File: src/rtl/mem_arbiter_if.sv
// Request/response and memory-bus bundle between the two core ports, the
// arbiter and the unified SRAM macro.
interface mem_arbiter_if #(
    parameter int ADDR_WIDTH = 12,
    parameter int DATA_WIDTH = 32
);
    // instruction-fetch port
    logic                  im_req;
    logic [9:0]            im_addr;
    logic                  im_gnt;
    logic [DATA_WIDTH-1:0] im_rdata;
    logic                  im_rvalid;

    // data port
    logic                  dm_req;
    logic                  dm_we;
    logic [ADDR_WIDTH-1:0] dm_addr;
    logic [DATA_WIDTH-1:0] dm_wdata;
    logic                  dm_gnt;
    logic [DATA_WIDTH-1:0] dm_rdata;
    logic                  dm_rvalid;

    // memory macro side
    logic                  mem_enable;
    logic                  mem_read;
    logic                  mem_write;
    logic [ADDR_WIDTH-1:0] mem_address;
    logic [DATA_WIDTH-1:0] mem_in;
    logic [DATA_WIDTH-1:0] mem_out;

    // performance counter
    logic [15:0]           conflict_cnt;

    // arbiter view
    modport slave (
        input  im_req, im_addr, dm_req, dm_we, dm_addr, dm_wdata, mem_out,
        output im_gnt, im_rdata, im_rvalid, dm_gnt, dm_rdata, dm_rvalid,
        output mem_enable, mem_read, mem_write, mem_address, mem_in, conflict_cnt
    );

    // requesters and memory view
    modport master (
        output im_req, im_addr, dm_req, dm_we, dm_addr, dm_wdata, mem_out,
        input  im_gnt, im_rdata, im_rvalid, dm_gnt, dm_rdata, dm_rvalid,
        input  mem_enable, mem_read, mem_write, mem_address, mem_in, conflict_cnt
    );
endinterface

File: src/rtl/mem_arbiter.sv
// Round-robin arbiter sharing one single-port SRAM between the fetch (IM)
// and data (DM) ports. One command per access slot; reads take an extra
// response cycle, writes allow immediate re-arbitration to the other port.
module mem_arbiter #(
    parameter int                    ADDR_WIDTH = 12,
    parameter int                    DATA_WIDTH = 32,
    parameter logic [ADDR_WIDTH-1:0] IM_BASE    = 12'hC00
) (
    input  logic          clk,
    input  logic          rst,
    mem_arbiter_if.slave  bus
);
    typedef enum logic [1:0] {
        IDLE   = 2'd0,
        ACCESS = 2'd1,
        RESP   = 2'd2
    } state_t;

    localparam logic OWNER_IM = 1'b0;
    localparam logic OWNER_DM = 1'b1;

    state_t                state_reg, state_next;
    logic                  owner_reg, owner_next;
    logic                  we_reg, we_next;
    logic [ADDR_WIDTH-1:0] addr_reg, addr_next;
    logic [DATA_WIDTH-1:0] wdata_reg, wdata_next;
    logic                  last_winner_reg, last_winner_next;
    logic [15:0]           conflict_cnt_reg, conflict_cnt_next;

    logic                  in_access;
    logic                  im_elig;
    logic                  dm_elig;
    logic                  contended;
    logic                  pick_dm;
    logic [ADDR_WIDTH-1:0] im_mem_addr;

    // The port owning the current ACCESS cycle is masked so it cannot win
    // the slot right behind its own write.
    assign in_access   = (state_reg == ACCESS);
    assign im_elig     = bus.im_req && !(in_access && owner_reg == OWNER_IM);
    assign dm_elig     = bus.dm_req && !(in_access && owner_reg == OWNER_DM);
    assign contended   = im_elig && dm_elig;
    assign pick_dm     = contended ? (last_winner_reg == OWNER_IM) : dm_elig;
    // Fetch window is relocated by IM_BASE and wraps within the address space.
    assign im_mem_addr = IM_BASE + ADDR_WIDTH'(bus.im_addr);

    // State and command registers; reset drops any in-flight access.
    always_ff @(posedge clk or posedge rst) begin
        if (rst) begin
            state_reg        <= IDLE;
            owner_reg        <= OWNER_IM;
            we_reg           <= 1'b0;
            addr_reg         <= '0;
            wdata_reg        <= '0;
            last_winner_reg  <= OWNER_DM;
            conflict_cnt_reg <= 16'd0;
        end else begin
            state_reg        <= state_next;
            owner_reg        <= owner_next;
            we_reg           <= we_next;
            addr_reg         <= addr_next;
            wdata_reg        <= wdata_next;
            last_winner_reg  <= last_winner_next;
            conflict_cnt_reg <= conflict_cnt_next;
        end
    end

    // Next state: read ACCESS always moves to RESP; every other cycle ends
    // in an arbitration that either loads a new command or falls to IDLE.
    always_comb begin
        state_next        = state_reg;
        owner_next        = owner_reg;
        we_next           = we_reg;
        addr_next         = addr_reg;
        wdata_next        = wdata_reg;
        last_winner_next  = last_winner_reg;
        conflict_cnt_next = conflict_cnt_reg;

        if (in_access && !we_reg) begin
            state_next = RESP;
        end else if (im_elig || dm_elig) begin
            state_next       = ACCESS;
            owner_next       = pick_dm;
            last_winner_next = pick_dm;
            we_next          = pick_dm && bus.dm_we;
            addr_next        = pick_dm ? bus.dm_addr : im_mem_addr;
            wdata_next       = pick_dm ? bus.dm_wdata : '0;
            if (contended && conflict_cnt_reg != 16'hFFFF) begin
                conflict_cnt_next = conflict_cnt_reg + 16'd1;
            end
        end else begin
            state_next = IDLE;
        end
    end

    // Outputs decoded from the registered state and command.
    always_comb begin
        bus.mem_enable  = 1'b0;
        bus.mem_read    = 1'b0;
        bus.mem_write   = 1'b0;
        bus.mem_address = '0;
        bus.mem_in      = '0;
        bus.im_gnt      = 1'b0;
        bus.dm_gnt      = 1'b0;
        bus.im_rvalid   = 1'b0;
        bus.dm_rvalid   = 1'b0;
        bus.im_rdata    = '0;
        bus.dm_rdata    = '0;

        case (state_reg)
            ACCESS: begin
                bus.mem_enable  = 1'b1;
                bus.mem_read    = !we_reg;
                bus.mem_write   = we_reg;
                bus.mem_address = addr_reg;
                bus.mem_in      = we_reg ? wdata_reg : '0;
                bus.im_gnt      = (owner_reg == OWNER_IM);
                bus.dm_gnt      = (owner_reg == OWNER_DM);
            end
            RESP: begin
                if (owner_reg == OWNER_DM) begin
                    bus.dm_rvalid = 1'b1;
                    bus.dm_rdata  = bus.mem_out;
                end else begin
                    bus.im_rvalid = 1'b1;
                    bus.im_rdata  = bus.mem_out;
                end
            end
            default: ;
        endcase
    end

    assign bus.conflict_cnt = conflict_cnt_reg;
endmodule

File: src/flat_wrapper.sv
// flat-port wrapper written by rule: the top's interface ports become plain ports
module mem_arbiter_flat 
#(
    parameter int                    ADDR_WIDTH = 12,
    parameter int                    DATA_WIDTH = 32,
    parameter logic [ADDR_WIDTH-1:0] IM_BASE    = 12'hC00
)
  (clk, rst, bus_im_req, bus_im_addr, bus_dm_req, bus_dm_we, bus_dm_addr, bus_dm_wdata, bus_mem_out, bus_im_gnt, bus_im_rdata, bus_im_rvalid, bus_dm_gnt, bus_dm_rdata, bus_dm_rvalid, bus_mem_enable, bus_mem_read, bus_mem_write, bus_mem_address, bus_mem_in, bus_conflict_cnt);
  mem_arbiter_if #(.ADDR_WIDTH(ADDR_WIDTH), .DATA_WIDTH(DATA_WIDTH)) bus_i ();
  input  logic clk;
  input  logic rst;
  input wire logic [$bits(bus_i.im_req)-1:0] bus_im_req;
  input wire logic [$bits(bus_i.im_addr)-1:0] bus_im_addr;
  input wire logic [$bits(bus_i.dm_req)-1:0] bus_dm_req;
  input wire logic [$bits(bus_i.dm_we)-1:0] bus_dm_we;
  input wire logic [$bits(bus_i.dm_addr)-1:0] bus_dm_addr;
  input wire logic [$bits(bus_i.dm_wdata)-1:0] bus_dm_wdata;
  input wire logic [$bits(bus_i.mem_out)-1:0] bus_mem_out;
  output wire logic [$bits(bus_i.im_gnt)-1:0] bus_im_gnt;
  output wire logic [$bits(bus_i.im_rdata)-1:0] bus_im_rdata;
  output wire logic [$bits(bus_i.im_rvalid)-1:0] bus_im_rvalid;
  output wire logic [$bits(bus_i.dm_gnt)-1:0] bus_dm_gnt;
  output wire logic [$bits(bus_i.dm_rdata)-1:0] bus_dm_rdata;
  output wire logic [$bits(bus_i.dm_rvalid)-1:0] bus_dm_rvalid;
  output wire logic [$bits(bus_i.mem_enable)-1:0] bus_mem_enable;
  output wire logic [$bits(bus_i.mem_read)-1:0] bus_mem_read;
  output wire logic [$bits(bus_i.mem_write)-1:0] bus_mem_write;
  output wire logic [$bits(bus_i.mem_address)-1:0] bus_mem_address;
  output wire logic [$bits(bus_i.mem_in)-1:0] bus_mem_in;
  output wire logic [$bits(bus_i.conflict_cnt)-1:0] bus_conflict_cnt;
  assign bus_i.im_req = bus_im_req;
  assign bus_i.im_addr = bus_im_addr;
  assign bus_i.dm_req = bus_dm_req;
  assign bus_i.dm_we = bus_dm_we;
  assign bus_i.dm_addr = bus_dm_addr;
  assign bus_i.dm_wdata = bus_dm_wdata;
  assign bus_i.mem_out = bus_mem_out;
  assign bus_im_gnt = bus_i.im_gnt;
  assign bus_im_rdata = bus_i.im_rdata;
  assign bus_im_rvalid = bus_i.im_rvalid;
  assign bus_dm_gnt = bus_i.dm_gnt;
  assign bus_dm_rdata = bus_i.dm_rdata;
  assign bus_dm_rvalid = bus_i.dm_rvalid;
  assign bus_mem_enable = bus_i.mem_enable;
  assign bus_mem_read = bus_i.mem_read;
  assign bus_mem_write = bus_i.mem_write;
  assign bus_mem_address = bus_i.mem_address;
  assign bus_mem_in = bus_i.mem_in;
  assign bus_conflict_cnt = bus_i.conflict_cnt;
  mem_arbiter #(.ADDR_WIDTH(ADDR_WIDTH), .DATA_WIDTH(DATA_WIDTH), .IM_BASE(IM_BASE)) u_core (.clk(clk), .rst(rst), .bus(bus_i));
endmodule
File: config.mk
export PLATFORM = asap7
export DESIGN_NAME = mem_arbiter_flat
export DESIGN_NICKNAME = d
export VERILOG_FILES = /design/src/rtl/mem_arbiter_if.sv /design/src/rtl/mem_arbiter.sv /design/src/flat_wrapper.sv
export SDC_FILE = /design/constraint.sdc
export NUM_CORES = 1
export LEC_CHECK = 0
export BUFFER_PORTS_ARGS = -buffer_cell BUFx2_ASAP7_75t_R
export CAP_MARGIN = 0
export CORE_ASPECT_RATIO = 1.25
export CORE_MARGIN = 0.5
export CORE_UTILIZATION = 51
export CORNER = TC
export CTS_BUF_LIST = BUFx16f_ASAP7_75t_R
export DETAILED_ROUTE_END_ITERATION = 16
export PLACE_DENSITY = 0.88
export SYNTH_ARGS = -nofsm -noshare
export SYNTH_HDL_FRONTEND = slang
export SYNTH_SLANG_ARGS = --single-unit
File: constraint.sdc
# times in ps, capacitances in fF
create_clock -name clk -period 730 [get_ports clk]
set_clock_uncertainty 20 [all_clocks]
set_input_delay 73 -clock clk [delete_from_list [all_inputs] [get_ports clk]]
set_output_delay 73 -clock clk [all_outputs]
set_load 1 [all_outputs]
File: asap7_excerpts/config.mk
# Some lines of asap7/config.mk
# The design's config.mk overrides what is set with ?=.
export DONT_USE_CELLS          = *x1p*_ASAP7* *xp*_ASAP7*
export DONT_USE_CELLS          += SDF* ICG*
export PLACE_DENSITY ?= 0.60
export MIN_ROUTING_LAYER       ?= M2
export MIN_CLK_ROUTING_LAYER   ?= M4
export MAX_ROUTING_LAYER       ?= M7
File: asap7_excerpts/tech.lef
# Some lines of asap7/lef/asap7_tech_1x_201209.lef
LAYER M2
  TYPE ROUTING ;
  DIRECTION HORIZONTAL ;
  WIDTH 0.018 ;
  PITCH 0.045 0.036 ;
END M2
LAYER M3
  TYPE ROUTING ;
  DIRECTION VERTICAL ;
  PITCH 0.036 ;
  WIDTH 0.018 ;
END M3
LAYER M4
  TYPE ROUTING ;
  DIRECTION HORIZONTAL ;
  PITCH 0.048 ;
  WIDTH 0.024 ;
END M4
LAYER M5
  TYPE ROUTING ;
  DIRECTION VERTICAL ;
  PITCH 0.048 ;
  WIDTH 0.024 ;
END M5
LAYER M6
  TYPE ROUTING ;
  DIRECTION HORIZONTAL ;
  PITCH 0.064 ;
  WIDTH 0.032 ;
END M6
LAYER M7
  TYPE ROUTING ;
  DIRECTION VERTICAL ;
  PITCH 0.064 ;
  WIDTH 0.032 ;
  TYPE ROUTING ;
  DIRECTION VERTICAL ;
END M7
# Some lines of asap7/lef/asap7sc7p5t_28_R_1x_220121a.lef
SITE asap7sc7p5t
  CLASS CORE ;
  SIZE 0.054 BY 0.270 ;
END asap7sc7p5t
File: asap7_excerpts/setRC.tcl
# Some lines of asap7/setRC.tcl
# kohm/um and fF/um, for estimates until the routed wires are extracted.
set_layer_rc -layer M2 -resistance 4.62311E-02 -capacitance 1.84542E-01
set_layer_rc -layer M3 -resistance 3.63251E-02 -capacitance 1.53955E-01
set_layer_rc -layer M4 -resistance 2.03083E-02 -capacitance 1.89434E-01
set_layer_rc -layer M5 -resistance 1.93005E-02 -capacitance 1.71593E-01
set_layer_rc -layer M6 -resistance 1.18619E-02 -capacitance 1.76146E-01
set_layer_rc -layer M7 -resistance 1.25311E-02 -capacitance 1.47030E-01
set_wire_rc -signal -resistance 3.23151E-02 -capacitance 1.73323E-01
set_wire_rc -clock -resistance 5.13971E-02 -capacitance 1.44549E-01
File: asap7_excerpts/cells.lib
/* Excerpt of the cell library that the flow read, with its values unchanged. Cells: for some kinds
   of gate, the type with the most total area after synthesis of run 1. It also covers part of the
   worst setup path after layout of run 1. Delay tables are given for some arcs of that path, cut to
   the rows and columns near its slews and loads. Where several tables fit an arc's edges, the
   slowest sets its delay; tables that set no delay on this path are left out. All files have the
   units and conditions of the first. Everything else is left out. */
/* asap7/lib/NLDM/asap7sc7p5t_AO_RVT_TT_nldm_211120.lib.gz */
library (asap7sc7p5t_AO_RVT_TT_nldm_211120) {
  delay_model : table_lookup;
  capacitive_load_unit (1,ff);
  leakage_power_unit : "1pW";
  time_unit : "1ps";
  voltage_unit : "1V";
  input_threshold_pct_fall : 50;
  input_threshold_pct_rise : 50;
  nom_temperature : 25;
  nom_voltage : 0.7;
  output_threshold_pct_fall : 50;
  output_threshold_pct_rise : 50;
  slew_lower_threshold_pct_fall : 10;
  slew_lower_threshold_pct_rise : 10;
  slew_upper_threshold_pct_fall : 90;
  slew_upper_threshold_pct_rise : 90;
  operating_conditions (PVT_0P7V_25C) {
    process : 1;
    temperature : 25;
    voltage : 0.7;
  }
  lu_table_template (delay_template_7x7_x1) {
    variable_1 : input_net_transition;
    variable_2 : total_output_net_capacitance;
  }
  cell (AO22x1_ASAP7_75t_R) {
    area : 0.13122;
    leakage_power () {
      value : 109.675;
    }
    pin (Y) {
      direction : output;
      function : "(A1 * A2) + (B1 * B2)";
      timing () {
        related_pin : "B1";
        timing_sense : positive_unate;
        timing_type : combinational;
        when : "(!A1 * A2 * B2)";
        cell_fall (delay_template_7x7_x1) {
          index_1 ("80, 160");
          index_2 ("0.72, 1.44");
          values ( \
            "45.0064, 48.4855", \
            "57.9594, 61.7318" \
          );
        }
      }
    }
    pin (A1) {
      direction : input;
      capacitance : 0.373286;
      rise_capacitance : 0.373286;
      fall_capacitance : 0.372736;
    }
    pin (A2) {
      direction : input;
      capacitance : 0.408576;
      rise_capacitance : 0.404259;
      fall_capacitance : 0.408576;
    }
    pin (B1) {
      direction : input;
      capacitance : 0.396932;
      rise_capacitance : 0.396932;
      fall_capacitance : 0.391589;
    }
    pin (B2) {
      direction : input;
      capacitance : 0.423442;
      rise_capacitance : 0.423442;
      fall_capacitance : 0.423239;
    }
  }
}
/* asap7/lib/NLDM/asap7sc7p5t_INVBUF_RVT_TT_nldm_220122.lib.gz */
library (asap7sc7p5t_INVBUF_RVT_TT_nldm_211120) {
  lu_table_template (delay_template_7x7_x1) {
    variable_1 : input_net_transition;
    variable_2 : total_output_net_capacitance;
  }
  cell (INVx1_ASAP7_75t_R) {
    area : 0.04374;
    leakage_power () {
      value : 51.1588;
    }
    pin (Y) {
      direction : output;
      function : "!A";
    }
    pin (A) {
      direction : input;
      capacitance : 0.619928;
      rise_capacitance : 0.619928;
      fall_capacitance : 0.619647;
    }
  }
  cell (INVx2_ASAP7_75t_R) {
    area : 0.05832;
    pin (Y) {
      direction : output;
      function : "!A";
      timing () {
        related_pin : "A";
        timing_sense : negative_unate;
        timing_type : combinational;
        cell_rise (delay_template_7x7_x1) {
          index_1 ("40, 80, 160");
          index_2 ("1.44, 2.88, 5.76");
          values ( \
            "14.8689, 20.0835, 27.8112", \
            "20.0249, 27.2426, 38.1003", \
            "27.0267, 36.9854, 52.263" \
          );
        }
      }
    }
    pin (A) {
      direction : input;
      capacitance : 1.19281;
      rise_capacitance : 1.19281;
      fall_capacitance : 1.19161;
    }
  }
}
/* asap7/lib/NLDM/asap7sc7p5t_OA_RVT_TT_nldm_211120.lib.gz */
library (asap7sc7p5t_OA_RVT_TT_nldm_211120) {
  lu_table_template (delay_template_7x7_x1) {
    variable_1 : input_net_transition;
    variable_2 : total_output_net_capacitance;
  }
  cell (OA22x2_ASAP7_75t_R) {
    area : 0.1458;
    pin (Y) {
      direction : output;
      function : "(A1 * B1) + (A1 * B2) + (A2 * B1) + (A2 * B2)";
      timing () {
        related_pin : "B1";
        timing_sense : positive_unate;
        timing_type : combinational;
        when : "(A1 * !A2 * !B2)";
        cell_rise (delay_template_7x7_x1) {
          index_1 ("20, 40");
          index_2 ("23.04, 46.08, 92.16");
          values ( \
            "70.8584, 116.442, 207.442", \
            "75.2631, 120.856, 211.854" \
          );
        }
      }
    }
    pin (A1) {
      direction : input;
      capacitance : 0.547235;
      rise_capacitance : 0.540577;
      fall_capacitance : 0.547235;
    }
    pin (A2) {
      direction : input;
      capacitance : 0.585863;
      rise_capacitance : 0.585863;
      fall_capacitance : 0.585277;
    }
    pin (B1) {
      direction : input;
      capacitance : 0.500152;
      rise_capacitance : 0.500072;
      fall_capacitance : 0.500152;
    }
    pin (B2) {
      direction : input;
      capacitance : 0.554659;
      rise_capacitance : 0.554659;
      fall_capacitance : 0.547861;
    }
  }
}
/* asap7/lib/NLDM/asap7sc7p5t_SEQ_RVT_TT_nldm_220123.lib */
library (asap7sc7p5t_SEQ_RVT_TT_nldm_220123) {
  lu_table_template (delay_template_7x7) {
    variable_1 : input_net_transition;
    variable_2 : total_output_net_capacitance;
  }
  cell (DFFASRHQNx1_ASAP7_75t_R) {
    area : 0.37908;
    leakage_power () {
      value : 288.555;
    }
    pin (QN) {
      direction : output;
      function : "IQN";
      timing () {
        related_pin : "CLK";
        timing_sense : non_unate;
        timing_type : rising_edge;
        cell_fall (delay_template_7x7) {
          index_1 ("5, 10, 20");
          index_2 ("2.88, 5.76");
          values ( \
            "67.2161, 80.6453", \
            "68.9454, 82.3745", \
            "72.3062, 85.7377" \
          );
        }
      }
    }
    pin (CLK) {
      direction : input;
      capacitance : 0.462899;
      rise_capacitance : 0.462899;
      fall_capacitance : 0.461096;
    }
    pin (D) {
      direction : input;
      capacitance : 0.561679;
      rise_capacitance : 0.561679;
      fall_capacitance : 0.558755;
    }
    pin (RESETN) {
      direction : input;
      capacitance : 0.73979;
      rise_capacitance : 0.73979;
      fall_capacitance : 0.737324;
    }
    pin (SETN) {
      direction : input;
      capacitance : 1.07945;
      rise_capacitance : 1.07724;
      fall_capacitance : 1.07945;
    }
    ff (IQN,IQNN) {
      clear : "!SETN";
      clocked_on : "CLK";
      next_state : "!D";
      preset : "!RESETN";
    }
  }
}
/* asap7/lib/NLDM/asap7sc7p5t_SIMPLE_RVT_TT_nldm_211120.lib.gz */
library (asap7sc7p5t_SIMPLE_RVT_TT_nldm_211120) {
  lu_table_template (delay_template_7x7_x1) {
    variable_1 : input_net_transition;
    variable_2 : total_output_net_capacitance;
  }
  cell (AND2x2_ASAP7_75t_R) {
    area : 0.08748;
    leakage_power () {
      value : 149.786;
    }
    pin (Y) {
      direction : output;
      function : "(A * B)";
    }
    pin (A) {
      direction : input;
      capacitance : 0.483326;
      rise_capacitance : 0.483326;
      fall_capacitance : 0.470103;
    }
    pin (B) {
      direction : input;
      capacitance : 0.526322;
      rise_capacitance : 0.526025;
      fall_capacitance : 0.526322;
    }
  }
  cell (NOR2x1_ASAP7_75t_R) {
    area : 0.08748;
    leakage_power () {
      value : 82.0628;
    }
    pin (Y) {
      direction : output;
      function : "(!A * !B)";
    }
    pin (A) {
      direction : input;
      capacitance : 1.00136;
      rise_capacitance : 0.963743;
      fall_capacitance : 1.00136;
    }
    pin (B) {
      direction : input;
      capacitance : 1.01718;
      rise_capacitance : 1.01718;
      fall_capacitance : 1.01471;
    }
  }
  cell (NOR2x2_ASAP7_75t_R) {
    area : 0.1458;
    pin (Y) {
      direction : output;
      function : "(!A * !B)";
      timing () {
        related_pin : "A";
        timing_sense : negative_unate;
        timing_type : combinational;
        cell_fall (delay_template_7x7_x1) {
          index_1 ("160, 320");
          index_2 ("11.52, 23.04, 46.08");
          values ( \
            "69.0059, 96.1744, 137.75", \
            "93.7369, 130.099, 186.405" \
          );
        }
      }
    }
    pin (A) {
      direction : input;
      capacitance : 1.93079;
      rise_capacitance : 1.86264;
      fall_capacitance : 1.93079;
    }
    pin (B) {
      direction : input;
      capacitance : 2.05083;
      rise_capacitance : 2.05083;
      fall_capacitance : 2.04352;
    }
  }
}
The excerpt's cells in the synthesized netlist of run 1:

Cells by type
* DFFASRHQNx1: count 65, area of all instances 24.640 um2
* AND2x2: count 65, area of all instances 5.686 um2
* NOR2x1: count 50, area of all instances 4.374 um2
* AO22x1: count 32, area of all instances 4.199 um2
* INVx1: count 60, area of all instances 2.624 um2
* NOR2x2: count 1, area of all instances 0.146 um2
* OA22x2: count 1, area of all instances 0.146 um2
* INVx2: count 2, area of all instances 0.117 um2
* types not in the excerpt (21): count 109, area of all instances 11.737 um2
* all cells: count 385, area of all instances 53.669 um2

Worst setup path after layout of run 1, arc by arc:

With extracted wires. A load is pins plus wire; the timer also models wire resistance, so a delay can differ from the table's value at that load.

* kind: register -> register
* launch clock arrival: 46.0 ps

Arc by arc
* DFFASRHQNx1: timing arc CLK -> QN, edge in and out rise -> fall, wire delay to the input 0.0 ps, slew at the input 10.2 ps, load 4.50 fF, cell delay 76.4 ps, output arrival 122.4 ps
* INVx2: timing arc A -> Y, edge in and out fall -> rise, wire delay to the input 0.4 ps, slew at the input 50.9 ps, load 3.20 fF, cell delay 22.9 ps, output arrival 145.7 ps
* NAND2x1: timing arc B -> Y, edge in and out rise -> fall, wire delay to the input 0.2 ps, slew at the input 26.8 ps, load 15.18 fF, cell delay 52.8 ps, output arrival 198.7 ps
* INVx2: timing arc A -> Y, edge in and out fall -> rise, wire delay to the input 1.2 ps, slew at the input 105.8 ps, load 2.53 fF, cell delay 28.4 ps, output arrival 228.3 ps
* OA22x2: timing arc B1 -> Y, edge in and out rise -> rise, wire delay to the input 0.1 ps, slew at the input 34.0 ps, load 49.55 fF, cell delay 116.5 ps, output arrival 344.9 ps
* NOR2x2: timing arc A -> Y, edge in and out rise -> fall, wire delay to the input 17.2 ps, slew at the input 246.5 ps, load 21.01 fF, cell delay 105.5 ps, output arrival 467.5 ps
* AO22x1: timing arc B1 -> Y, edge in and out fall -> fall, wire delay to the input 6.4 ps, slew at the input 140.9 ps, load 0.70 fF, cell delay 54.7 ps, output arrival 528.7 ps

* arrival: 528.8 ps
* required time: 748.3 ps
* setup slack: 219.5 ps

==> results of run 1 <==
==> how the worst max path moves through the flow <==
stage | endpoint | slack [ps]
after floorplan | u_core.last_winner_reg | 388
after global placement | u_core.wdata_reg[15] | 241
after detailed placement | u_core.wdata_reg[18] | 231
after CTS | u_core.wdata_reg[18] | 230
after global routing | u_core.wdata_reg[24] | 198
final | u_core.wdata_reg[24] | 220
==> through the flow <==
step	area, um2	instances	hold WS [ps]
after global placement	73.4	732	38.8
after detailed placement	73.4	732	39.2
after CTS	76.8	748	26.3
after floorplan	56.5	449	37.2
final	76.8	748	25.2
after global routing	76.8	748	23.5
==> cells by family after synthesis <==
logic type      share of synthesized area
compound gates                      0.161
xor+xnor                           0.0364
flops                               0.459
other cells                      0.000815
buf+inv                            0.0858
simple gates                        0.257
==> per-layer routing <==
layer,track usage,share of wire,up-vias
M7,0,0,-
M6,0,0,0
M5,0.0587,0.073,0
M4,0.0388,0.14,124
M3,0.245,0.49,375
M2,0.247,0.30,2237
M1,-,-,1702
==> report_power, final <==
group | switching, mW | internal, mW | total (mW)
logic | 0.121 | 0.109 | 0.229
registers | 0.0429 | 0.165 | 0.208
clock network | 0.0504 | 0.0882 | 0.139
total | 0.214 | 0.362 | 0.576
==> synthesized netlist by cell type (all sizes together) <==
cell	number	area share
NAND2	12	0.020
OAI21	2	0.0043
NOR2	51	0.084
AO21	4	0.0065
XNOR2	12	0.036
AOI22	12	0.033
TIEHI	1	0.00081
AO22	32	0.078
OR3	12	0.020
AOI21	12	0.026
NAND3	1	0.0030
AND3	5	0.0081
OA21	1	0.0019
AND2	65	0.11
OA22	1	0.0027
OR5	2	0.0043
AO32	1	0.0022
OA211	1	0.0022
DFFASRHQN	65	0.46
OR4	6	0.011
INV	62	0.051
AO211	1	0.0043
BUF	24	0.035
==> critical path, delay by kind of cell (launching register included) <==
family / cells / cell delay [ps]
compound gates: 2 / 171
buf+inv: 2 / 51
simple gates: 2 / 158
flops: 1 / 76
==> layout make-up <==
| class | count | area, um2 | share of cell area |
|---|---|---|---|
| Tie cell | 65 | 2.84 | 0.0370 |
| Clock inverter | 7 | 0.554 | 0.00721 |
| Multi-Input combinational cell | 233 | 24.4 | 0.317 |
| Clock buffer | 9 | 2.89 | 0.0376 |
| Tap cell | 84 | 2.45 | 0.0319 |
| Inverter | 62 | 2.76 | 0.0359 |
| Timing Repair Buffer | 223 | 16.3 | 0.212 |
| Sequential cell | 65 | 24.6 | 0.321 |
==> qor.log, run 1 <==
[logic_synthesis] number of warnings issued by yosys 1
[logic_synthesis] count of cell types in the netlist 29
[drt] remaining antenna violation count 0
[clock_tree] CTS HTree Levels 3
[grt] largest net degree at the start of global routing 66
[final_layout] max FFs per register 32
[placement] final weighted congestion of routability-driven global placement 0.538
[critical_path] worst r2r src u_core.state_reg[0]
[logic_synthesis] average size of a mapped cell 0.139 um2
[drt] via count 4438
[drt] total M3 wirelength after detailed routing 613 um
[sta] relative slew slack 0.225
[final_layout] Syn-to-layout area delta 43.1%
[die] die outline height 12.5 um
[grt] GRT Resource Usage Total 0.120
[critical_path] Critical-path top delay cell OA22x2_ASAP7_75t_R
[critical_path] cell depth of the worst flop-to-flop path 6
[die] I/O pin total 222
[drt] wire length on M2 374 um
[drt] DRC violations left 0
[power_and_ir_drop] Final Total Pwr 0.576 mW
[drt] count of routing violations after the opening detailed-route iteration 82
[final_layout] final-stage net count 750
[drt] 1st-pass router iterations 5
[critical_path] CP arrival 529 ps
[drt] M4 wirelength from detailed routing 172 um
[critical_path] Critical Path RT 748 ps
[min_path] startpoint of the worst hold path bus_dm_wdata[11]
[critical_path] Slowest Stage Delay on Critical Path 116 ps
[sta] setup repair after global routing missed its margin no
[drt] Final Routed Wirelength 1250 um
[die] DIE WIDTH 10.2 um
[clock_tree] register clock-pin slew on the reported worst setup and hold paths 11 ps
[logic_synthesis] total of flip-flops plus latches after synthesis 65
[die] die outline area 127 um2
[clock_tree] TritonCTS clock tree done
[sta] worst-case setup margin in the final layout 220 ps
[critical_path] launch point of the worst path u_core.state_reg[0]
[sta] final period demand of the worst path 510 ps
[logic_synthesis] sequential element share of the synthesized area 0.459
[power_and_ir_drop] Max VDD drop 3.29 mV
[die] Initial Util 0.519
[grt] residual overflow from global routing 0
[placement] Port-buffer cells 221
[placement] worst slack at placement 231 ps
[run] max cap viols 0
[final_layout] antenna cell count 0
[critical_path] critical path, cell by cell INVx2, NAND2x1, INVx2, OA22x2, NOR2x2, AO22x1
[min_path] class of the tightest hold or removal check input port to flop
[critical_path] maximum fanout along the worst path 58
[clock_tree] maximum clock path buffer count 2
[critical_path] startpoint kind of the worst setup timing path flop
[critical_path] Setup crit end kind flop
[grt] wire length of the first global-routing pass 1920 um
[critical_path] CP Class flop to flop
[power_and_ir_drop] leakage power total 60.6 nW
[sta] final setup violation count 0
[logic_synthesis] Synth Cell Area 53.7 um2
[clock_tree] Resized Gates After CTS 0
[critical_path] R2R Path End u_core.wdata_reg[24]
[critical_path] cell mode on critical path INVx2_ASAP7_75t_R
[clock_tree] number of buffers inserted by post-CTS setup repair 0
[final_layout] share of the core filled with cells 0.742
[clock_tree] number of buffers created by CTS 9
[grt] vias in the first global route 4188
[sta] Fin Setup TNS 0 ps
[sta] post-route fraction of the period consumed by the critical path 0.699
[min_path] number of cells traversed by the worst hold path 2
[final_layout] commonest cells after routing, fill and taps aside BUFx2_ASAP7_75t_R, AND2x2_ASAP7_75t_R, DFFASRHQNx1_ASAP7_75t_R, TIEHIx1_ASAP7_75t_R, INVx1_ASAP7_75t_R
[sta] maximum achievable frequency 1.96 GHz
[final_layout] most common cell after layout, fill and taps aside BUFx2_ASAP7_75t_R
[placement] Detailed Place HPWL 984 um
[power_and_ir_drop] P per Cell Area 7500 nW/um2
[sta] measured slew at the worst slew-check pin 248 ps
[final_layout] share of cells above drive strength 1 0.488
[drt] post-detailed-route wirelength per cell 1.68 um
[clock_tree] clock latency on the worst-skew pair 46 ps
[critical_path] register-to-register setup slack 220 ps
[min_path] end point of the most critical hold path u_core.wdata_reg[11]
[clock_tree] total number of clock tree sinks 65
[die] area of the placeable core 103 um2
[clock_tree] hold-fix buffers at CTS 0
[final_layout] filler cell count in the final layout 537
[die] Row Count 42
[sta] Final Max Tran Viols 0
[logic_synthesis] number of instances in the synthesized netlist 385
[drt] vias per cell 5.93
[clock_tree] clock root buffer BUFx16f_ASAP7_75t_R
[sta] final hold viol count 0
[outcome] result of the run finished, final reports clean
No activity file was read; power rests on OpenSTA's default activity.
==> inputs of run 2 (changes only) <==
--- a/config.mk
+++ b/config.mk
@@ -9,11 +9,11 @@
 export CAP_MARGIN = 0
 export CORE_ASPECT_RATIO = 1.25
 export CORE_MARGIN = 0.5
-export CORE_UTILIZATION = 51
+export CORE_UTILIZATION = 47
 export CORNER = TC
 export CTS_BUF_LIST = BUFx16f_ASAP7_75t_R
 export DETAILED_ROUTE_END_ITERATION = 16
-export PLACE_DENSITY = 0.88
+export PLACE_DENSITY = 0.82
 export SYNTH_ARGS = -nofsm -noshare
 export SYNTH_HDL_FRONTEND = slang
 export SYNTH_SLANG_ARGS = --single-unit
==> constraint.sdc (replaced) <==
# times in ps, capacitances in fF
create_clock -name clk -period 530 [get_ports clk]
set_clock_uncertainty 20 [all_clocks]
set_input_delay 53 -clock clk [delete_from_list [all_inputs] [get_ports clk]]
set_output_delay 53 -clock clk [all_outputs]
set_load 1 [all_outputs]
==> run 2 against run 1 <==
Effect of this change: routed wire length rose by 0.64%; die area rose by 7.7%; clock-buffer cell count did not move; register-to-register slack got worse by 120 ps.
==> qor.log, run 2 (synthesis results as in run 1) <==
[min_path] class of the tightest hold or removal check input port to flop
[die] Row Count 44
[placement] Detailed Place HPWL 1020 um
[final_layout] max FFs per register 32
[placement] final weighted congestion of routability-driven global placement 0.541
[min_path] number of cells traversed by the worst hold path 2
[critical_path] R2R Path End u_core.wdata_reg[23]
[critical_path] Critical Path RT 548 ps
[die] area of the placeable core 113 um2
[grt] vias in the first global route 4175
[critical_path] startpoint kind of the worst setup timing path flop
[drt] M4 wirelength from detailed routing 170 um
[sta] Fin Setup TNS 0 ps
[power_and_ir_drop] Net Sw Frac 0.369
[sta] Final Max Tran Viols 0
[final_layout] most common cell after layout, fill and taps aside BUFx2_ASAP7_75t_R
[power_and_ir_drop] P per Cell Area 10200 nW/um2
[final_layout] commonest cells after routing, fill and taps aside BUFx2_ASAP7_75t_R, AND2x2_ASAP7_75t_R, DFFASRHQNx1_ASAP7_75t_R, TIEHIx1_ASAP7_75t_R, INVx1_ASAP7_75t_R
[drt] DRC violations left 0
[final_layout] share of cells above drive strength 1 0.488
[critical_path] worst r2r src u_core.state_reg[0]
[drt] vias per cell 5.87
[drt] post-detailed-route wirelength per cell 1.67 um
[grt] residual overflow from global routing 0
[power_and_ir_drop] proportion of power drawn by the clock network 0.237
[sta] final setup violation count 0
[power_and_ir_drop] sequential share of power 0.363
[final_layout] Syn-to-layout area delta 43.5%
[die] DIE WIDTH 10.6 um
[power_and_ir_drop] Max VDD drop 3.21 mV
[die] die outline height 12.9 um
[power_and_ir_drop] leakage power total 60.7 nW
[die] die outline area 137 um2
[placement] Port-buffer cells 221
[sta] final period demand of the worst path 435 ps
[run] max cap viols 0
[drt] wire length on M2 405 um
[critical_path] cell depth of the worst flop-to-flop path 7
[sta] relative slew slack 0.360
[final_layout] Sequential Area 24.6 um2
[min_path] end point of the most critical hold path u_core.wdata_reg[5]
[sta] measured slew at the worst slew-check pin 205 ps
[critical_path] CP arrival 453 ps
[final_layout] antenna cell count 0
[clock_tree] number of buffers inserted by post-CTS setup repair 0
[grt] GRT Resource Usage Total 0.111
[drt] via count 4426
[sta] post-route fraction of the period consumed by the critical path 0.821
[die] I/O pin total 222
[critical_path] maximum fanout along the worst path 45
[drt] total M3 wirelength after detailed routing 614 um
[drt] 1st-pass router iterations 4
[drt] remaining antenna violation count 0
[final_layout] area taken by multi-input logic gates 24.4 um2
[clock_tree] number of buffers created by CTS 9
[placement] area of placed instances 73.6 um2
[sta] tightest hold margin 6.49 ps
[placement] number of placed instances with taps included 738
[final_layout] final-stage net count 752
[die] Initial Util 0.475
[clock_tree] maximum clock path buffer count 2
[drt] count of routing violations after the opening detailed-route iteration 94
[outcome] result of the run finished, final reports clean
[sta] final hold viol count 0
[drt] Final Routed Wirelength 1260 um
[clock_tree] CTS HTree Levels 3
[clock_tree] hold-fix buffers at CTS 0
[sta] setup repair after global routing missed its margin no
[clock_tree] Resized Gates After CTS 0
[clock_tree] clock root buffer BUFx16f_ASAP7_75t_R
[power_and_ir_drop] cell-internal power 0.496 mW
[grt] largest net degree at the start of global routing 46
[final_layout] share of the core filled with cells 0.682
[critical_path] Setup crit end kind flop
[critical_path] CP Class flop to flop
[clock_tree] register clock-pin slew on the reported worst setup and hold paths 10 ps
[sta] maximum achievable frequency 2.30 GHz
[grt] wire length of the first global-routing pass 1940 um
[min_path] startpoint of the worst hold path bus_dm_wdata[5]
[clock_tree] TritonCTS clock tree done
[final_layout] filler cell count in the final layout 604
[power_and_ir_drop] Comb pwr share 0.399
[final_layout] final cell area excluding filler cells 77.0 um2
[clock_tree] clock latency on the worst-skew pair 47 ps
[power_and_ir_drop] switching power 0.291 mW
[clock_tree] total number of clock tree sinks 65
[critical_path] register-to-register setup slack 95 ps
[final_layout] Finished Layout Cells 754
==> run 2: cell types whose count changed in the layout (fill, tap and decap cells not counted) <==
| cell | delta |
|---|---|
| BUFx3_ASAP7_75t_R | +2 |
| INVx1_ASAP7_75t_R | +1 |
| INVx3_ASAP7_75t_R | +2 |
| INVx4_ASAP7_75t_R | -3 |
| INVx5_ASAP7_75t_R | +1 |
| INVx6_ASAP7_75t_R | -1 |
==> run 2: metrics by stage <==
step / worst slack (ps) / total power, mW
final: 94.8 / 0.787
after floorplan: 208 / 0.515
after CTS: 104 / 0.790
after global placement: 117 / 0.596
after detailed placement: 107 / 0.602
after global routing: 80.6 / 0.816
==> run 2: routing by layer <==
metal,up-vias,GRT usage,part of all wire
M1,1708,-,-
M2,2260,0.231,0.32
M3,360,0.231,0.49
M4,98,0.0386,0.13
M5,0,0.0421,0.056
M6,0,0,0
M7,-,0,0
==> run 2: power by group through the flow <==
stage | sequential, mW | combinational, mW | clock, mW
finish | 0.286 | 0.314 | 0.187
global route | 0.290 | 0.333 | 0.193
CTS | 0.286 | 0.315 | 0.188
detailed placement | 0.288 | 0.314 | 0
global placement | 0.286 | 0.310 | 0
floorplan | 0.280 | 0.235 | 0
==> run 2: worst max path at each step <==
stage	to	slack [ps]	start
floorplan	u_core.last_winner_reg	208	rst
global placement	u_core.wdata_reg[20]	117	u_core.state_reg[0]
detailed placement	u_core.wdata_reg[27]	107	u_core.state_reg[0]
CTS	u_core.wdata_reg[27]	104	u_core.state_reg[0]
global route	u_core.wdata_reg[23]	81	u_core.state_reg[0]
finish	u_core.wdata_reg[23]	95	u_core.state_reg[0]
==> run 2: layout make-up <==
class | instances | area share
well taps | 88 | 0.0333
multi-input cells | 233 | 0.317
clock inverters | 7 | 0.00606
repair buffers | 225 | 0.214
flip-flops and latches | 65 | 0.320
clock buffers | 9 | 0.0375
inverters | 62 | 0.0358
tie cells | 65 | 0.0369
==> run 2: worst max-delay path, stage by stage (launching register included) <==
cell                     delay, ps
DFFASRHQNx1_ASAP7_75t_R         76
INVx2_ASAP7_75t_R               24
NAND2x1_ASAP7_75t_R             11
BUFx3_ASAP7_75t_R               35
INVx2_ASAP7_75t_R               20
OA22x2_ASAP7_75t_R              87
NOR2x2_ASAP7_75t_R              88
AO22x1_ASAP7_75t_R              53
==> inputs of run 3 (changes only) <==
==> constraint.sdc (replaced) <==
# times in ps, capacitances in fF
create_clock -name clk -period 420 [get_ports clk]
set_clock_uncertainty 20 [all_clocks]
set_input_delay 42 -clock clk [delete_from_list [all_inputs] [get_ports clk]]
set_output_delay 42 -clock clk [all_outputs]
set_load 1 [all_outputs]
==> run 3 against run 2 <==
Effect of this change: the flow now finishes with violations (hold timing); worst hold slack got worse by 6.7 ps; sequential cell count did not move; core utilization grew 2.6 points; clock power grew 26%; power grew 27%; combinational power up 30%; non-clock buffer count rose by 38; cell count is 4.9% higher; critical endpoint is now bus_mem_in[23].
==> qor.log, run 3 (synthesis results as in run 1) <==
[outcome] result of the run finished, violations left
[outcome] violated checks hold timing
[sta] final setup violation count 0
[drt] Final Routed Wirelength 1340 um
[clock_tree] clock root buffer BUFx16f_ASAP7_75t_R
[power_and_ir_drop] Final Total Pwr 1.00 mW
[clock_tree] number of buffers created by CTS 9
[power_and_ir_drop] Max VDD drop 4.88 mV
[final_layout] final cell area excluding filler cells 79.9 um2
[final_layout] most common cell after layout, fill and taps aside BUFx2_ASAP7_75t_R
[clock_tree] register clock-pin slew on the reported worst setup and hold paths 10 ps
[sta] post-route fraction of the period consumed by the critical path 0.874
[drt] remaining antenna violation count 0
[critical_path] CP Class flop to output pin
[placement] final weighted congestion of routability-driven global placement 0.551
[final_layout] filler cell count in the final layout 565
[placement] Detailed Place HPWL 1030 um
[grt] vias in the first global route 4461
[sta] tightest hold margin -0.165 ps
[clock_tree] CTS HTree Levels 3
[drt] DRC violations left 0
[drt] post-detailed-route wirelength per cell 1.69 um
[critical_path] Critical Path RT 358 ps
[die] Row Count 44
[sta] setup repair after global routing missed its margin no
[die] Initial Util 0.475
[drt] 1st-pass router iterations 3
[drt] via count 4642
[drt] count of routing violations after the opening detailed-route iteration 67
[grt] residual overflow from global routing 0
[die] die outline area 137 um2
[final_layout] final-stage net count 790
[drt] vias per cell 5.87
[min_path] startpoint of the worst hold path bus_dm_addr[2]
[sta] maximum achievable frequency 2.72 GHz
[critical_path] cell depth of the worst flop-to-flop path 6
[clock_tree] maximum clock path buffer count 2
[sta] final hold viol count 4
[critical_path] register-to-register setup slack 62 ps
[grt] largest net degree at the start of global routing 40
[clock_tree] total number of clock tree sinks 65
[critical_path] startpoint kind of the worst setup timing path flop
[power_and_ir_drop] P per Cell Area 12600 nW/um2
[run] max cap viols 0
[placement] area of placed instances 74.0 um2
[placement] Port-buffer cells 221
[critical_path] worst r2r src u_core.state_reg[0]
[final_layout] max FFs per register 32
[die] die outline height 12.9 um
[clock_tree] Resized Gates After CTS 0
[sta] measured slew at the worst slew-check pin 178 ps
[sta] relative slew slack 0.445
[sta] Final Max Tran Viols 0
[sta] Fin Setup TNS 0 ps
[sta] final period demand of the worst path 367 ps
[die] DIE WIDTH 10.6 um
[critical_path] Setup crit end kind output pin
[clock_tree] TritonCTS clock tree done
[min_path] end point of the most critical hold path u_core.addr_reg[2]
[min_path] class of the tightest hold or removal check input port to flop
[die] I/O pin total 222
[final_layout] Syn-to-layout area delta 48.8%
[min_path] number of cells traversed by the worst hold path 3
[critical_path] maximum fanout along the worst path 33
[final_layout] share of cells above drive strength 1 0.516
[power_and_ir_drop] leakage power total 63.7 nW
[grt] wire length of the first global-routing pass 2080 um
[final_layout] commonest cells after routing, fill and taps aside BUFx2_ASAP7_75t_R, AND2x2_ASAP7_75t_R, DFFASRHQNx1_ASAP7_75t_R, TIEHIx1_ASAP7_75t_R, INVx1_ASAP7_75t_R
[clock_tree] clock latency on the worst-skew pair 47 ps
[critical_path] R2R Path End u_core.wdata_reg[13]
[final_layout] antenna cell count 0
[grt] GRT Resource Usage Total 0.119
[die] area of the placeable core 113 um2
[critical_path] CP arrival 305 ps
-- run 3: changes by cell type in the layout (fill, tap and decap cells not counted) --
cell	before	now
INVx6_ASAP7_75t_R	0	1
INVx2_ASAP7_75t_R	6	7
INVx5_ASAP7_75t_R	1	0
BUFx2_ASAP7_75t_R	221	256
INVx3_ASAP7_75t_R	2	1
BUFx3_ASAP7_75t_R	4	5
INVx1_ASAP7_75t_R	60	59
BUFx6f_ASAP7_75t_R	0	2
-- run 3: repair_timing --
action	CTS	global route
endpoints found under the hold margin	35	0
hold buffers	35	0
setup buffers	0	0
-- run 3: routing by layer --
metal,share of wire,wire (um),vias up,GRT usage
M1,-,-,1783,-
M2,0.31,416,2386,0.237
M3,0.50,663,374,0.249
M4,0.13,176,99,0.0487
M5,0.060,80,0,0.0479
M6,0,0,0,0
M7,0,0,-,0
-- run 3: worst max-delay path by stage --
stage	from	end	cells after the start
finish	u_core.state_reg[1]	bus_mem_in[23]	5
global route	u_core.state_reg[0]	u_core.wdata_reg[13]	6
CTS	u_core.state_reg[1]	bus_mem_in[19]	5
detailed placement	u_core.state_reg[0]	u_core.wdata_reg[31]	6
global placement	u_core.state_reg[0]	u_core.wdata_reg[26]	6
floorplan	rst	u_core.last_winner_reg	1
-- run 3: worst max-delay path, stage by stage, from the launching register on --
cell and delay, ps:
DFFASRHQNx1_ASAP7_75t_R 75, INVx1_ASAP7_75t_R 33, OR3x1_ASAP7_75t_R 23, BUFx3_ASAP7_75t_R 61
NOR2x1_ASAP7_75t_R 25, BUFx2_ASAP7_75t_R 26
-- run 3: cell type report --
class                           instances  area (um2)  share of cell area
Clock inverter                          6       0.423             0.00529
Tie cell                               65        2.84              0.0356
Tap cell                               88        2.57              0.0321
Timing Repair Buffer                  263        19.4               0.243
Multi-Input combinational cell        233        24.4               0.305
Inverter                               62        2.76              0.0345
Sequential cell                        65        24.6               0.308
Clock buffer                            9        2.89              0.0361
-- run 3: through the flow --
stage	util	std cells	worst slack, ps
floorplan	-	449	109
global placement	0.656	741	77.9
detailed placement	0.656	741	70.8
CTS	0.708	791	59.3
global route	0.708	791	41.7
finish	0.708	791	52.8
-- run 3: where the power goes --
part	switching (mW)	leakage (nW)	internal, mW
combinational	0.215	47.8	0.193
clock	0.0835	5.04	0.151
sequential	0.0736	10.9	0.287
